===== config.mk =====
export PLATFORM = ihp-sg13g2
export DESIGN_NAME = ball_motion
export DESIGN_NICKNAME = d
export VERILOG_FILES = /design/src/rtl/ball_motion.sv
export SDC_FILE = /design/constraint.sdc
export NUM_CORES = 1
export LEC_CHECK = 0
export BUFFER_PORTS_ARGS = -buffer_cell sg13g2_buf_4
export CAP_MARGIN = 20
export CORE_MARGIN = 25
export CORE_UTILIZATION = 55
export DETAILED_ROUTE_END_ITERATION = 16
export GPL_TIMING_DRIVEN = 1
export PLACE_DENSITY = 0.76
export SYNTH_ARGS = -nofsm -noshare
export SYNTH_HDL_FRONTEND = slang
export SYNTH_SLANG_ARGS = --single-unit

===== constraint.sdc =====
create_clock -name clk -period 2.54 [get_ports clk]
set_input_delay 0.381 -clock clk [delete_from_list [all_inputs] [get_ports clk]]
set_output_delay 0.381 -clock clk [all_outputs]
set_load 0.01 [all_outputs]

===== src/rtl/ball_motion.sv =====
// ball_motion: vertical ball motion engine (launch, rise, apex, fall, floor/ceiling contact)
module ball_motion #(
  parameter int Y_W    = 9,
  parameter int Y_MAX  = 400,
  parameter int Y_INIT = 200
) (
  input  logic           clk,
  input  logic           reset,
  input  logic           frame_tick,
  input  logic           start,
  input  logic           collision,
  input  logic           jump,
  input  logic [3:0]     max_speed,
  output logic [Y_W-1:0] ball_y,
  output logic [3:0]     ball_speed,
  output logic           direction,
  output logic           alive,
  output logic           apex,
  output logic           hit_floor,
  output logic           hit_ceiling
);
  localparam logic [1:0] IDLE = 2'd0, RISE = 2'd1, FALL = 2'd2, DEAD = 2'd3;
  localparam logic [Y_W:0]   Y_TOP   = (Y_W+1)'(Y_MAX);
  localparam logic [Y_W-1:0] Y_CEIL  = Y_W'(Y_MAX);
  localparam logic [Y_W-1:0] Y_START = Y_W'(Y_INIT);
  logic [1:0]     state_q, state_d;
  logic [Y_W-1:0] y_q, y_d;
  logic [3:0]     speed_q, speed_d;
  logic           dir_q, dir_d;
  logic           apex_q, apex_d;
  logic           hit_floor_q, hit_floor_d;
  logic           hit_ceiling_q, hit_ceiling_d;
  logic           jump_q;
  logic           pend_q, pend_d;
  logic           pend_now;
  logic [3:0]     eff_max;
  logic [Y_W-1:0] speed_ext;
  logic [Y_W:0]   y_sum;
  logic [4:0]     spd_inc;
  assign pend_now  = pend_q | (jump & ~jump_q);
  assign eff_max   = (max_speed == 4'd0) ? 4'd1 : max_speed;
  assign speed_ext = {{(Y_W-4){1'b0}}, speed_q};
  assign y_sum     = {1'b0, y_q} + {1'b0, speed_ext};
  assign spd_inc   = {1'b0, speed_q} + 5'd1;
  always_comb begin
    state_d       = state_q;
    y_d           = y_q;
    speed_d       = speed_q;
    dir_d         = dir_q;
    apex_d        = 1'b0;
    hit_floor_d   = 1'b0;
    hit_ceiling_d = 1'b0;
    pend_d        = frame_tick ? 1'b0 : pend_now;
    if (!start) begin
      state_d = IDLE;
      y_d     = Y_START;
      speed_d = 4'd0;
      dir_d   = 1'b0;
    end else if (collision && (state_q == RISE || state_q == FALL)) begin
      state_d = DEAD;
      speed_d = 4'd0;
    end else if (frame_tick) begin
      if (state_q == IDLE) begin
        y_d     = Y_START;
        speed_d = pend_now ? eff_max : 4'd0;
        dir_d   = pend_now;
        state_d = pend_now ? RISE : IDLE;
      end else if (state_q == RISE) begin
        if (pend_now) begin
          speed_d = eff_max;
          dir_d   = 1'b1;
        end else if (y_sum >= Y_TOP) begin
          y_d           = Y_CEIL;
          speed_d       = 4'd0;
          dir_d         = 1'b0;
          hit_ceiling_d = 1'b1;
          state_d       = FALL;
        end else begin
          y_d     = y_sum[Y_W-1:0];
          speed_d = (speed_q == 4'd0) ? 4'd0 : speed_q - 4'd1;
          // Speed about to reach zero: this is the apex, hand over to FALL.
          if (speed_q <= 4'd1) begin
            dir_d   = 1'b0;
            apex_d  = 1'b1;
            state_d = FALL;
          end
        end
      end else if (state_q == FALL) begin
        if (pend_now) begin
          speed_d = eff_max;
          dir_d   = 1'b1;
          state_d = RISE;
        end else if (y_q <= speed_ext && speed_q != 4'd0) begin
          y_d         = '0;
          speed_d     = 4'd0;
          hit_floor_d = 1'b1;
          state_d     = DEAD;
        end else begin
          y_d     = y_q - speed_ext;
          speed_d = (spd_inc > {1'b0, eff_max}) ? eff_max : spd_inc[3:0];
        end
      end else begin
        speed_d = 4'd0;
      end
    end
  end
  always_ff @(posedge clk) begin
    if (reset) begin
      state_q       <= IDLE;
      y_q           <= Y_START;
      speed_q       <= 4'd0;
      dir_q         <= 1'b0;
      apex_q        <= 1'b0;
      hit_floor_q   <= 1'b0;
      hit_ceiling_q <= 1'b0;
      jump_q        <= 1'b0;
      pend_q        <= 1'b0;
    end else begin
      state_q       <= state_d;
      y_q           <= y_d;
      speed_q       <= speed_d;
      dir_q         <= dir_d;
      apex_q        <= apex_d;
      hit_floor_q   <= hit_floor_d;
      hit_ceiling_q <= hit_ceiling_d;
      jump_q        <= jump;
      pend_q        <= pend_d;
    end
  end
  assign ball_y      = y_q;
  assign ball_speed  = speed_q;
  assign direction   = dir_q;
  assign alive       = (state_q == RISE) || (state_q == FALL);
  assign apex        = apex_q;
  assign hit_floor   = hit_floor_q;
  assign hit_ceiling = hit_ceiling_q;
endmodule

===== ihp-sg13g2_excerpts/config.mk =====
# From ihp-sg13g2/config.mk (excerpt)
# The design's config.mk overrides what is set with ?=.
export DONT_USE_CELLS += \
sg13g2_lgcp_1 \
sg13g2_sighold \
sg13g2_slgcp_1 \
sg13g2_dfrbp_2
export MIN_ROUTING_LAYER    ?= Metal2
export MAX_ROUTING_LAYER    ?= Metal5

===== ihp-sg13g2_excerpts/tech.lef =====
# From ihp-sg13g2/lef/sg13g2_tech.lef (excerpt)
LAYER Metal2
  TYPE ROUTING ;
  DIRECTION VERTICAL ;
  PITCH 0.48 ;
  WIDTH 0.20 ;
END Metal2
LAYER Metal3
  TYPE ROUTING ;
  DIRECTION HORIZONTAL ;
  PITCH 0.42 ;
  WIDTH 0.20 ;
END Metal3
LAYER Metal4
  TYPE ROUTING ;
  DIRECTION VERTICAL ;
  PITCH 0.48 ;
  WIDTH 0.20 ;
END Metal4
LAYER Metal5
  TYPE ROUTING ;
  DIRECTION HORIZONTAL ;
  PITCH 0.42 ;
  WIDTH 0.20 ;
END Metal5
# From ihp-sg13g2/lef/sg13g2_stdcell.lef (excerpt)
SITE CoreSite
  CLASS CORE ;
  SIZE 0.48 BY 3.78 ;
END CoreSite

===== ihp-sg13g2_excerpts/setRC.tcl =====
# From ihp-sg13g2/setRC.tcl (excerpt)
# Resistance in kohm and capacitance in pF, per um of wire. Final timing uses extracted values instead.
set_layer_rc -layer Metal2 -resistance 2.53519E-03 -capacitance 1.69121E-04
set_layer_rc -layer Metal3 -resistance 1.54329E-03 -capacitance 1.82832E-04
set_layer_rc -layer Metal4 -resistance 6.31424E-04 -capacitance 1.66454E-04
set_layer_rc -layer Metal5 -resistance 6.84051E-04 -capacitance 8.57431E-05
set_wire_rc -signal -resistance 2.07259E-03 -capacitance 1.73072E-04
set_wire_rc -clock -resistance 2.48603E-03 -capacitance 1.44812E-04

===== ihp-sg13g2_excerpts/cells.lib =====
/* An excerpt, not the whole library; the values are those that the flow read. It holds, for a
   selection of cell families, the type with the most instances after synthesis of the first run.
   Some cells of the worst setup path after synthesis of the first run are included. Some of that
   path's arcs have their delay table, in full. Where several tables fit an arc's edges, the slowest
   sets its delay; tables that set no delay on this path are left out. Further tables are examples,
   with their first few index points only. Other cells, attributes and tables are omitted. */
/* ihp-sg13g2/lib/sg13g2_stdcell_typ_1p20V_25C.lib */
library (sg13g2_stdcell_typ_1p20V_25C) {
  delay_model : table_lookup;
  capacitive_load_unit (1,pf);
  leakage_power_unit : "1pW";
  time_unit : "1ns";
  voltage_unit : "1V";
  nom_temperature : 25;
  nom_voltage : 1.2;
  operating_conditions (sg13g2_stdcell_typ_1p20V_25C) {
    process : 1;
    temperature : 25;
    voltage : 1.2;
  }
  power_lut_template (POWER_7x7ds1) {
    variable_1 : input_transition_time;
    variable_2 : total_output_net_capacitance;
  }
  lu_table_template (TIMING_DELAY_7x7ds1) {
    variable_1 : input_net_transition;
    variable_2 : total_output_net_capacitance;
  }
  power_lut_template (passive_POWER_7x1ds1) {
    variable_1 : input_transition_time;
  }
  cell (sg13g2_a21oi_1) {
    area : 9.072;
    cell_leakage_power : 114.477;
    pin (Y) {
      direction : "output";
      function : "!((A1*A2)+B1)";
    }
    pin (A1) {
      direction : "input";
      capacitance : 0.00301392;
      rise_capacitance : 0.00298592;
      fall_capacitance : 0.00304192;
    }
    pin (A2) {
      direction : "input";
      capacitance : 0.00304949;
      rise_capacitance : 0.00309582;
      fall_capacitance : 0.00300316;
    }
    pin (B1) {
      direction : "input";
      capacitance : 0.00287829;
      rise_capacitance : 0.0029488;
      fall_capacitance : 0.00280779;
    }
  }
  cell (sg13g2_a221oi_1) {
    area : 14.5152;
    pin (Y) {
      direction : "output";
      function : "!((A1*A2)+(B1*B2)+C1)";
      timing () {
        related_pin : "B2";
        timing_sense : negative_unate;
        timing_type : combinational;
        when : "(A1 * !A2 * B1 * !C1)";
        cell_rise (TIMING_DELAY_7x7ds1) {
          index_1 ("0.0186, 0.0966, 0.174, 0.3294, 0.6408, 1.263, 2.5074");
          index_2 ("0.001, 0.0234, 0.039, 0.0648, 0.108, 0.18, 0.3");
          values ( \
            "0.107336, 0.3069, 0.444153, 0.670791, 1.05023, 1.68157, 2.73412", \
            "0.136267, 0.33759, 0.475176, 0.70241, 1.08132, 1.71433, 2.76564", \
            "0.157489, 0.364341, 0.502094, 0.729024, 1.10886, 1.74051, 2.79396", \
            "0.190059, 0.415989, 0.55627, 0.784059, 1.16386, 1.79589, 2.8489", \
            "0.23475, 0.5061, 0.657984, 0.894278, 1.27707, 1.90975, 2.9628", \
            "0.292029, 0.639331, 0.81966, 1.08393, 1.48967, 2.13348, 3.18669", \
            "0.375875, 0.83052, 1.06028, 1.38107, 1.84952, 2.54799, 3.6347" \
          );
        }
      }
    }
    pin (A1) {
      direction : "input";
      capacitance : 0.00296655;
      rise_capacitance : 0.00294125;
      fall_capacitance : 0.00299185;
    }
    pin (A2) {
      direction : "input";
      capacitance : 0.00300247;
      rise_capacitance : 0.00305076;
      fall_capacitance : 0.00295419;
    }
    pin (B1) {
      direction : "input";
      capacitance : 0.00292453;
      rise_capacitance : 0.00291621;
      fall_capacitance : 0.00293285;
    }
    pin (B2) {
      direction : "input";
      capacitance : 0.00302059;
      rise_capacitance : 0.00308525;
      fall_capacitance : 0.00295594;
    }
    pin (C1) {
      direction : "input";
      capacitance : 0.0028559;
      rise_capacitance : 0.00293337;
      fall_capacitance : 0.00277843;
    }
  }
  cell (sg13g2_dfrbpq_1) {
    area : 48.9888;
    cell_leakage_power : 510.516;
    pin (Q) {
      direction : "output";
      function : "IQ";
    }
    pin (CLK) {
      direction : "input";
      capacitance : 0.00276968;
      rise_capacitance : 0.00296935;
      fall_capacitance : 0.00253673;
      internal_power () {
        rise_power (passive_POWER_7x1ds1) {
          index_1 ("0.0186, 0.0966, 0.174");
          values ( \
            "0.0110468, 0.0106605, 0.0106869" \
          );
        }
      }
    }
    pin (D) {
      direction : "input";
      capacitance : 0.00141962;
      rise_capacitance : 0.00140953;
      fall_capacitance : 0.00142972;
    }
    pin (RESET_B) {
      direction : "input";
      capacitance : 0.00508666;
      rise_capacitance : 0.00509659;
      fall_capacitance : 0.00507838;
    }
    ff (IQ,IQN) {
      clear : "RESET_B'";
      clocked_on : "CLK";
      next_state : "D";
    }
  }
  cell (sg13g2_nand2_1) {
    area : 7.2576;
    cell_leakage_power : 81.2456;
    pin (Y) {
      direction : "output";
      function : "!(A*B)";
    }
    pin (A) {
      direction : "input";
      capacitance : 0.00288593;
      rise_capacitance : 0.00292764;
      fall_capacitance : 0.00284422;
    }
    pin (B) {
      direction : "input";
      capacitance : 0.00297812;
      rise_capacitance : 0.00309603;
      fall_capacitance : 0.0028602;
    }
  }
  cell (sg13g2_nor2_1) {
    area : 7.2576;
    cell_leakage_power : 82.9235;
    pin (Y) {
      direction : "output";
      function : "!(A+B)";
    }
    pin (A) {
      direction : "input";
      capacitance : 0.00304068;
      rise_capacitance : 0.00301218;
      fall_capacitance : 0.00306918;
    }
    pin (B) {
      direction : "input";
      capacitance : 0.00291906;
      rise_capacitance : 0.00299277;
      fall_capacitance : 0.00284534;
    }
  }
  cell (sg13g2_o21ai_1) {
    area : 9.072;
    cell_leakage_power : 126.64;
    pin (Y) {
      direction : "output";
      function : "!((A1+A2)*B1)";
      timing () {
        related_pin : "A2";
        timing_sense : negative_unate;
        timing_type : combinational;
        cell_rise (TIMING_DELAY_7x7ds1) {
          index_1 ("0.0186, 0.0966, 0.174, 0.3294, 0.6408, 1.263, 2.5074");
          index_2 ("0.001, 0.0234, 0.039, 0.0648, 0.108, 0.18, 0.3");
          values ( \
            "0.0584838, 0.216364, 0.323736, 0.501108, 0.797254, 1.29094, 2.11355", \
            "0.0878974, 0.251992, 0.359716, 0.537206, 0.834034, 1.32767, 2.1505", \
            "0.108542, 0.286795, 0.394957, 0.572486, 0.869307, 1.3633, 2.186", \
            "0.138326, 0.351492, 0.466028, 0.646014, 0.942668, 1.43697, 2.25916", \
            "0.182284, 0.454787, 0.590403, 0.787454, 1.09313, 1.58775, 2.4096", \
            "0.246029, 0.602823, 0.773941, 1.01491, 1.36082, 1.8818, 2.7062", \
            "0.341258, 0.812032, 1.03885, 1.34698, 1.78162, 2.39048, 3.28783" \
          );
        }
      }
      internal_power () {
        related_pin : "B1";
        rise_power (POWER_7x7ds1) {
          index_1 ("0.0186, 0.0966, 0.174");
          index_2 ("0.001, 0.0234");
          values ( \
            "0.00172614, 0.00224959", \
            "0.00156982, 0.00200902", \
            "0.00172095, 0.00186158" \
          );
        }
      }
    }
    pin (A1) {
      direction : "input";
      capacitance : 0.00337155;
      rise_capacitance : 0.00346418;
      fall_capacitance : 0.00327892;
    }
    pin (A2) {
      direction : "input";
      capacitance : 0.0033406;
      rise_capacitance : 0.00352754;
      fall_capacitance : 0.00315366;
    }
    pin (B1) {
      direction : "input";
      capacitance : 0.00320963;
      rise_capacitance : 0.00329962;
      fall_capacitance : 0.00311964;
    }
  }
}

# The excerpt's cells in the synthesized netlist of the first run
# synth_cells_by_type
cell_type	n	area_um2
o21ai_1	33	299.4
nand2_1	31	225.0
nor2_1	29	210.5
dfrbpq_1	21	1028.8
a21oi_1	21	190.5
a221oi_1	11	159.7
types not in the excerpt (28)	159	1623.7
total	305	3737.5

# Cell delays on the worst setup path before layout of the first run
# OpenSTA, ideal clock, no wires.
# synth_path_start
path_kind	input-to-reg
input_arrival_ns	0.3810
# synth_arcs
cell_type	arc	edges	in_slew_ns	output_load_pF	cell_delay_ns	out_arrival_ns
buf_1	A->X	rise->rise	0.0000	0.0269	0.1171	0.4981
xor2_1	B->X	rise->rise	0.1178	0.0074	0.1490	0.6471
mux2_1	S->X	rise->fall	0.0926	0.0032	0.1766	0.8237
o21ai_1	A2->Y	fall->rise	0.0372	0.0085	0.1192	0.9429
a21o_1	A1->X	rise->rise	0.1225	0.0120	0.1602	1.1030
nor3_2	C->Y	rise->fall	0.0645	0.0059	0.0418	1.1449
a221oi_1	B2->Y	fall->rise	0.0496	0.0031	0.1375	1.2823
a221oi_1	B2->Y	rise->fall	0.1096	0.0014	0.0854	1.3677
# synth_path_end
arrival_time_ns	1.3677
required_time_ns	2.4066
slack_ns	1.0388

==> results of run 1 <==
==> placed cells by master, fill, tap and decap left out, types with 3 or more instances in the layout <==
master / n
sg13g2_nor2_1: 29
sg13g2_a22oi_1: 4
sg13g2_nand2b_1: 11
sg13g2_nand2_1: 31
sg13g2_and2_1: 9
sg13g2_mux2_1: 3
sg13g2_nor4_1: 11
sg13g2_xnor2_1: 3
sg13g2_o21ai_1: 33
sg13g2_tiehi: 21
sg13g2_buf_1: 17
sg13g2_buf_4: 32
sg13g2_a221oi_1: 11
sg13g2_a21oi_1: 21
sg13g2_nand3b_1: 3
sg13g2_dfrbpq_1: 21
sg13g2_nand3_1: 22
sg13g2_a21o_1: 9
sg13g2_nor3_2: 3
sg13g2_nor2b_1: 13
sg13g2_inv_1: 14
sg13g2_nand4_1: 3
sg13g2_or2_1: 10
sg13g2_or4_1: 3
sg13g2_xor2_1: 4
sg13g2_nor3_1: 11
==> sequential cells by signal (all words and copies together), names as in the netlist <==
signal,cells
apex,1
ball_speed,4
ball_y,9
direction,1
hit_ceiling,1
hit_floor,1
jump_q,1
pend_q,1
state_q,2
==> cell type report <==
cell class	instances	area share [%]
Sequential cell	21	23.90
Tie cell	21	3.541
Inverter	11	1.391
Multi-Input combinational cell	253	57.12
Timing Repair Buffer	44	11.97
Clock buffer	5	1.686
Clock inverter	3	0.3794
==> per-layer routing <==
metal	track usage [%]	vias to the layer above
Metal5	0	-
Metal4	0.02623	0
Metal3	11.10	61
Metal2	15.55	1063
Metal1	-	1185
==> power by group <==
group	internal, mW	switching (mW)
Combinational	0.0392	0.0616
Clock	0.0763	0.0845
Sequential	0.445	0.00405
Total	0.561	0.150
==> stage by stage <==
step                util [%]  setup slack [ns]  instances
floorplan                  -             1.039        325
global placement       65.07            0.8691        350
detailed placement     65.07            0.8806        350
CTS                    66.44            0.8698        358
global route           66.44            0.6433        358
finish                 66.44            0.8445        358
==> worst min path at each step <==
stage	startpoint	endpoint	slack, ns	cells after the start
after global routing	reset	jump_q	0.32	2
after detailed placement	direction	direction	0.33	2
after CTS	reset	jump_q	0.32	2
final	reset	jump_q	0.33	2
after floorplan	direction	direction	0.34	2
after global placement	direction	direction	0.34	2
==> cell families (layout without fill, tap and decap cells) <==
logic type             count (synthesis)  after routing  synth area share, %
multiplexers                           3              3                1.456
buffers and inverters                 30             63                6.505
flip-flops                            21             21                27.53
AO/OA/AOI/OAI                         79             79                21.99
AND/OR/NAND/NOR                      164            164                39.61
XOR/XNOR                               7              7                2.719
other                                  1             21               0.1942
==> impl_metrics.yaml, run 1 <==
sta:
  max_slew_margin_pct: 84.67
  max_slew_violation_total_from_the_final_report: 0
  fin_setup_tns_ns: 0
  hold-worst-slack_ns: 0.3292
  final_setup_violation_count: 0
  max_clock_freq_mhz: 589.8
  final_hold_viol_count: 0
  part_of_the_cycle_the_worst_path_needs_pct: 66.75
  rsz_0062_raised_after_global_routing: "false"
  finalClockSkew_ns: 0.006041
  max_fanout_violation_count: 0
  worst_slew_pin_slew_ns: 0.3843
  final_period_minus_worst_setup_slack_ns: 1.696
worst_hold_path:
  hold_path.class: "input port to flip-flop"
critical_path:
  worstPathCellList: "inv_1 > nor4_1 > or4_1 > nand3_1 > nor3_2 > a221oi_1 > a221oi_1"
  cp_max_fo: 8
  cpMostUsedCell: "sg13g2_a221oi_1"
  required_ns: 2.59
  cpLargestDelayFamily: "simple AND/OR/NAND/NOR gates"
  slowest_stage: "sg13g2_nand3_1"
  r2r_slack_ns: 0.84
  crit_path_end: "ball_speed[2]"
  worst_path_largest_cell_delay_ns: 0.33
  r2r_cells: 7
  worst_r2r_startpoint: "ball_y[0]"
  critPathLaunchType: "flip-flop"
  cp.arrival_ns: 1.75
  critical_path_cell_count: 7
  critPathKind: "flip-flop to flip-flop"
  startpoint: "ball_y[0]"
  r2r_end: "ball_speed[2]"
  worst_setup_end_kind: "flip-flop"
  worst_path_buffer_plus_inverter_count: 1
global_routing:
  global_routing_usage_summed_across_all_routing_layers_pct: 6.547
  grt_first_pass_wirelength_mm: 13.61
  grt_start_max_net_pins: 9
  antenna_found_initial: 0
  vias_in_the_first_global_route: 2312
  grt.overflow.total: 0
floorplan:
  row_count: 21
  dieArea_um2: 17540
  die_w_um: 132.4
  die-height_um: 132.4
  initial_utilization_pct: 57.70
  coreArea_um2: 6477
  n_tap_cell: 0
  boundaryPins: 28
finish:
  post_route_cells_drive_above_1_share_pct: 10.61
  final-seq-area_um2: 1029
  fillers: 379
  finish.instance_area_um2: 4304
  antenna_cells_inserted: 0
  area_delta_synth_final_pct: 15.15
  area_of_combinational_cells_with_multiple_inputs_um2: 2459
  layout.nets: 367
flow_run:
  max_cap_violations: 0
clocking:
  cts.repair_timing.setup_buffer_count: 0
  clock_buffer_count_from_cts: 5
  worst_setup_hold_path_clk_slew_ns: 0.05
  tritoncts: "built"
  cts.root.buffer_cell: "sg13g2_buf_4"
  cts_buffer_depth: 2
  numClockSinks: 21
  postCtsHoldBufs: 0
  post_cts_resized: 0
  htreeDepth: 2
  worstSkewPairLatency_ns: 0.19
logic_synthesis:
  synth_cell_type_count: 34
  yosysWarnings: 1
  synth.top_cell.area_share_pct: 27.53
  synth_top_cell_by_area: "sg13g2_dfrbpq_1"
  synth.cells.most_frequent: "33 x sg13g2_o21ai_1, 31 x sg13g2_nand2_1, 29 x sg13g2_nor2_1"
  synth_top_cells_by_area: "sg13g2_dfrbpq_1 28%, sg13g2_o21ai_1 8.0%, sg13g2_nand2_1 6.0%"
  synthCells: 305
  synth.avg_cell_area_um2: 12.25
  most_used_flip_flop_cell_after_synthesis: "sg13g2_dfrbpq_1"
  synth_sequential_area_ratio_pct: 27.53
  yosys_reg_bits: 21
  syn-cell-area_um2: 3738
  synth.most_common_cell: "sg13g2_o21ai_1"
routing:
  route.detailed.vias_per_inst: 6.450
  drtIter0Drc: 129
  wl_metal2_mm: 4.106
  antenna_violating_nets_post_route: 0
  wire_per_inst_um: 23.07
  route.metal4.wl_um: 343
  drcViolationCount: 0
  maxUsedRoutingLayer: "Metal4"
  drt-total-wl_mm: 8.259
  dr_total_vias: 2309
  detailroute.wirelength.metal3_mm: 3.809
  drtPass1Iterations: 4
power:
  power_uw: 711.0
  static-leakage-power_nw: 148.3
  power_density_relative_to_cell_area_nw_per_um2: 165.2
  vdd.ir_drop.worst_v: 0.001416
status:
  status: "completed"
placed_design:
  dpl.hpwl_mm: 6.660
  gp_congestion: 0.4824
  detailed_place.area_um2: 4215
  port_buffers: 27
Note: power is estimated with default switching activity, not from simulation.
==> run 2, diff against run 1 <==
--- a/config.mk
+++ b/config.mk
@@ -8,10 +8,10 @@
 export BUFFER_PORTS_ARGS = -buffer_cell sg13g2_buf_4
 export CAP_MARGIN = 20
 export CORE_MARGIN = 25
-export CORE_UTILIZATION = 55
+export CORE_UTILIZATION = 54
 export DETAILED_ROUTE_END_ITERATION = 16
 export GPL_TIMING_DRIVEN = 1
-export PLACE_DENSITY = 0.76
+export PLACE_DENSITY = 0.78
 export SYNTH_ARGS = -nofsm -noshare
 export SYNTH_HDL_FRONTEND = slang
 export SYNTH_SLANG_ARGS = --single-unit
==> constraint.sdc (replaced) <==
create_clock -name clk -period 1.5 [get_ports clk]
set_input_delay 0.225 -clock clk [delete_from_list [all_inputs] [get_ports clk]]
set_output_delay 0.225 -clock clk [all_outputs]
set_load 0.01 [all_outputs]
==> impl_metrics.yaml, run 2 (same netlist as run 1, synthesis figures left out) <==
power:
  power_mw: 1.226
  vdd.ir_drop.worst_v: 0.003702
  static-leakage-power_nw: 137.9
  power_density_relative_to_cell_area_nw_per_um2: 257.1
sta:
  finalClockSkew_ns: 0.007190
  worst_slack_ns: 0.04234
  max_clock_freq_mhz: 686.0
  final_period_minus_worst_setup_slack_ns: 1.458
  part_of_the_cycle_the_worst_path_needs_pct: 97.18
  max_slew_violation_total_from_the_final_report: 0
  max_fanout_violation_count: 0
  max_slew_margin_pct: 89.59
  final_setup_violation_count: 0
  hold-worst-slack_ns: 0.1644
  fin_setup_tns_ns: 0
  rsz_0062_raised_after_global_routing: "true"
  worst_slew_pin_slew_ns: 0.2609
  final_hold_viol_count: 0
routing:
  antenna_violating_nets_post_route: 0
  wire_per_inst_um: 23.02
  wl_metal2_mm: 4.513
  drtPass1Iterations: 4
  drt-total-wl_mm: 9.278
  drcViolationCount: 0
  route.detailed.vias_per_inst: 6.434
  drtIter0Drc: 208
  route.metal4.wl_um: 706
  detailroute.wirelength.metal3_mm: 4.058
  dr_total_vias: 2593
placed_design:
  gp_congestion: 0.4862
  detailed_place.area_um2: 4485
  dpl.hpwl_mm: 7.415
  port_buffers: 27
  place_inst: 385
  place_worst_setup_slack_ns: -0.09444
critical_path:
  cp_max_fo: 8
  critPathLaunchType: "flip-flop"
  required_ns: 1.57
  cp.arrival_ns: 1.53
  worst_setup_end_kind: "flip-flop"
  r2r_cells: 9
  critPathKind: "flip-flop to flip-flop"
worst_hold_path:
  hold_path_depth: 2
  hold_path.class: "input port to flip-flop"
flow_run:
  max_cap_violations: 0
global_routing:
  grt.overflow.total: 0
  global_routing_usage_summed_across_all_routing_layers_pct: 7.180
  grt_start_max_net_pins: 9
  vias_in_the_first_global_route: 2435
  antenna_found_initial: 0
  grt_first_pass_wirelength_mm: 14.71
floorplan:
  dieArea_um2: 17740
  row_count: 21
  initial_utilization_pct: 57.03
  boundaryPins: 28
  coreArea_um2: 6554
  die-height_um: 133.2
  n_tap_cell: 0
  die_w_um: 133.2
clocking:
  postCtsHoldBufs: 0
  tritoncts: "built"
  numClockSinks: 21
  clock_buffer_count_from_cts: 5
  cts_buffer_depth: 2
  worstSkewPairLatency_ns: 0.20
  htreeDepth: 2
  cts.root.buffer_cell: "sg13g2_buf_4"
  worst_setup_hold_path_clk_slew_ns: 0.04
finish:
  post_route_cells_drive_above_1_share_pct: 17.62
  layout.nets: 412
  final_common_cell: "sg13g2_buf_1"
  finish.instance_area_um2: 4770
  largest_register_ff_count: 9
  area_delta_synth_final_pct: 27.62
  post_layout_instance_count_excluding_filler_cells: 403
  final_cell_mix: "47 x sg13g2_buf_1, 34 x sg13g2_buf_4, 33 x sg13g2_o21ai_1"
  antenna_cells_inserted: 0
  final-seq-area_um2: 1040
  final_core_utilization_pct: 72.79
  area_of_combinational_cells_with_multiple_inputs_um2: 2535
  fillers: 321
status:
  status: "completed"
[run 2: changes by cell type in the layout (fill, tap and decap cells not counted), sizes merged]
cell	change
buf	+45
[run 2: layout make-up]
class	count	area share [%]
multi-input cells	253	53.14
clock inverters	3	0.3423
repair buffers	89	18.75
clock buffers	5	1.521
tie cells	21	3.195
flip-flops and latches	21	21.80
inverters	11	1.255
[run 2: power breakdown]
| part | internal [mW] | switching (mW) |
|---|---|---|
| clock network | 0.129 | 0.138 |
| registers | 0.756 | 0.00532 |
| logic | 0.0821 | 0.116 |
[run 2: layer usage]
metal | share of wire, % | up-vias | GRT usage (%)
Metal1 | - | 1276 | -
Metal2 | 49 | 1186 | 17.99
Metal3 | 44 | 131 | 11.44
Metal4 | 7.6 | 0 | 0.02599
Metal5 | 0 | - | 0
[run 2: path summary, 6_finish.rpt]
kind | from | to | slack [ns]
setup / recovery | ball_y[1] | ball_y[4] | 0.04
hold / removal | reset | jump_q | 0.16
hold reg to reg | direction | direction | 0.34
setup reg to reg | ball_y[1] | ball_y[4] | 0.04
[run 2: worst max-delay path, cell delays in order (launching register included)]
cell and delay, ns:
sg13g2_dfrbpq_2 0.23, sg13g2_buf_1 0.10, sg13g2_nor2_2 0.06, sg13g2_o21ai_1 0.15, sg13g2_buf_2 0.14, sg13g2_a21oi_2 0.07, sg13g2_o21ai_1 0.20, sg13g2_mux2_1 0.22
sg13g2_a21oi_1 0.08, sg13g2_o21ai_1 0.09
[run 2: repair_timing]
action	CTS	global route
setup buffers	0	10
endpoints found under the setup margin	6	17
pin swaps	0	14
resized for setup	3	26
==> run 3, diff against run 2 <==
--- a/config.mk
+++ b/config.mk
@@ -8,10 +8,10 @@
 export BUFFER_PORTS_ARGS = -buffer_cell sg13g2_buf_4
 export CAP_MARGIN = 20
 export CORE_MARGIN = 25
-export CORE_UTILIZATION = 54
+export CORE_UTILIZATION = 55
 export DETAILED_ROUTE_END_ITERATION = 16
 export GPL_TIMING_DRIVEN = 1
-export PLACE_DENSITY = 0.78
+export PLACE_DENSITY = 0.76
 export SYNTH_ARGS = -nofsm -noshare
 export SYNTH_HDL_FRONTEND = slang
 export SYNTH_SLANG_ARGS = --single-unit
==> constraint.sdc (replaced) <==
create_clock -name clk -period 1.7 [get_ports clk]
set_input_delay 0.255 -clock clk [delete_from_list [all_inputs] [get_ports clk]]
set_output_delay 0.255 -clock clk [all_outputs]
set_load 0.01 [all_outputs]
==> impl_metrics.yaml, run 3 (same netlist as run 1, synthesis figures left out) <==
global_routing:
  antenna_found_initial: 0
  grt_first_pass_wirelength_mm: 14.00
  grt.overflow.total: 0
  global_routing_usage_summed_across_all_routing_layers_pct: 6.821
  grt_start_max_net_pins: 9
  vias_in_the_first_global_route: 2326
sta:
  final_period_minus_worst_setup_slack_ns: 1.624
  hold-worst-slack_ns: 0.1908
  final_hold_viol_count: 0
  max_fanout_violation_count: 0
  part_of_the_cycle_the_worst_path_needs_pct: 95.53
  max_slew_margin_pct: 86.76
  max_slew_violation_total_from_the_final_report: 0
  worst_slew_pin_slew_ns: 0.3320
  final_setup_violation_count: 0
  finalClockSkew_ns: 0.004794
  max_clock_freq_mhz: 615.8
critical_path:
  startpoint: "ball_y[0]"
  critPathKind: "flip-flop to flip-flop"
  worst_setup_end_kind: "flip-flop"
  r2r_cells: 8
  r2r_slack_ns: 0.08
  required_ns: 1.77
  critPathLaunchType: "flip-flop"
  r2r_end: "ball_y[5]"
  cp.arrival_ns: 1.69
  worst_r2r_startpoint: "ball_y[0]"
  cp_max_fo: 6
clocking:
  numClockSinks: 21
  clock_buffer_count_from_cts: 5
  worst_setup_hold_path_clk_slew_ns: 0.05
  worstSkewPairLatency_ns: 0.19
  cts.root.buffer_cell: "sg13g2_buf_4"
  post_cts_resized: 0
  cts_buffer_depth: 2
  tritoncts: "built"
  htreeDepth: 2
routing:
  route.detailed.vias_per_inst: 6.351
  dr_total_vias: 2426
  route.metal4.wl_um: 535
  antenna_violating_nets_post_route: 0
  drcViolationCount: 0
  wl_metal2_mm: 4.514
  drtIter0Drc: 269
  wire_per_inst_um: 23.39
  detailroute.wirelength.metal3_mm: 3.885
  drtPass1Iterations: 4
  drt-total-wl_mm: 8.935
finish:
  post_route_cells_drive_above_1_share_pct: 10.99
  final_cell_mix: "37 x sg13g2_buf_1, 34 x sg13g2_buf_4, 33 x sg13g2_o21ai_1"
  antenna_cells_inserted: 0
  final-seq-area_um2: 1029
  layout.nets: 391
  fillers: 364
  area_of_combinational_cells_with_multiple_inputs_um2: 2459
  final_common_cell: "sg13g2_buf_1"
  post_layout_instance_count_excluding_filler_cells: 382
  area_delta_synth_final_pct: 20.29
  largest_register_ff_count: 9
  finish.instance_area_um2: 4496
  final_core_utilization_pct: 69.41
floorplan:
  coreArea_um2: 6477
  row_count: 21
  initial_utilization_pct: 57.70
  boundaryPins: 28
  die_w_um: 132.4
  die-height_um: 132.4
  dieArea_um2: 17540
  n_tap_cell: 0
power:
  netSwitchingFraction_pct: 21.17
  power_mw: 1.069
  power_frac_clock_pct: 22.1
  static-leakage-power_nw: 140.0
  netSwitchingPower_uw: 226.4
  p_int_uw: 842.8
  power_density_relative_to_cell_area_nw_per_um2: 237.8
  pwr-share-comb_pct: 15.2
  vdd.ir_drop.worst_v: 0.006565
  seq_power_share_pct: 62.6
placed_design:
  place_inst: 364
  detailed_place.area_um2: 4320
  gp_congestion: 0.4944
  port_buffers: 27
  dpl.hpwl_mm: 7.102
worst_hold_path:
  hold_path_depth: 2
  worst_hold_startpoint: "reset"
  hold_path.class: "input port to flip-flop"
  worstHoldEndpoint: "jump_q"
flow_run:
  max_cap_violations: 0
status:
  status: "completed"
==> run 3: cell count changes in the layout (fill, tap and decap cells not counted), sizes merged <==
cell and delta:
buf -21
==> run 3: power groups by stage <==
| stage | clock [mW] | combinational, mW | sequential, mW |
|---|---|---|---|
| 2_1_floorplan | 0 | 0.106 | 0.677 |
| 3_3_place_gp | 0 | 0.153 | 0.678 |
| 3_5_place_dp | 0 | 0.155 | 0.678 |
| 4_1_cts | 0.241 | 0.156 | 0.670 |
| 5_1_grt | 0.260 | 0.180 | 0.670 |
| 6_report | 0.237 | 0.163 | 0.670 |
==> run 3: final cells by class <==
type                            count  area share (%)
Clock buffer                        5           1.614
Multi-Input combinational cell    253           54.68
Inverter                           11           1.332
Clock inverter                      3          0.3632
Sequential cell                    21           22.88
Timing Repair Buffer               68           15.74
Tie cell                           21           3.390
==> run 3: stage by stage <==
stage	setup WS, ns	TNS (ns)
floorplan	0.3228	0
global placement	0.1567	0
detailed placement	0.07955	0
CTS	0.06356	0
global route	-0.03379	-0.03379
finish	0.07604	0
==> run 3: critical path, stage by stage (launching register included) <==
cell,delay [ns]
sg13g2_dfrbpq_1,0.20
sg13g2_buf_1,0.12
sg13g2_nand2b_1,0.16
sg13g2_a221oi_1,0.26
sg13g2_o21ai_1,0.17
sg13g2_a21oi_1,0.21
sg13g2_o21ai_1,0.12
sg13g2_a221oi_1,0.17
sg13g2_a21oi_1,0.09
==> run 3: routing by layer <==
metal	vias up	share of wire [%]	global-route usage (%)
Metal2	1091	51	17.23
Metal5	-	0	0
Metal1	1234	-	-
Metal4	0	6.0	0.05245
Metal3	101	43	10.75
==> run 3: how the worst max path moves through the flow <==
stage | slack (ns) | to
after floorplan | 0.32 | ball_y[2]
after global placement | 0.16 | ball_speed[2]
after detailed placement | 0.08 | ball_speed[2]
after CTS | 0.06 | ball_speed[2]
after global routing | -0.03 | ball_y[5]
final | 0.08 | ball_y[5]
==> run 3: timing repair <==
| item | 4_1_cts | 5_1_grt |
|---|---|---|
| hold endpoints to repair | 0 | 0 |
| setup endpoints to repair | 0 | 4 |
| hold buffers | 0 | 0 |
| setup buffers | 0 | 10 |
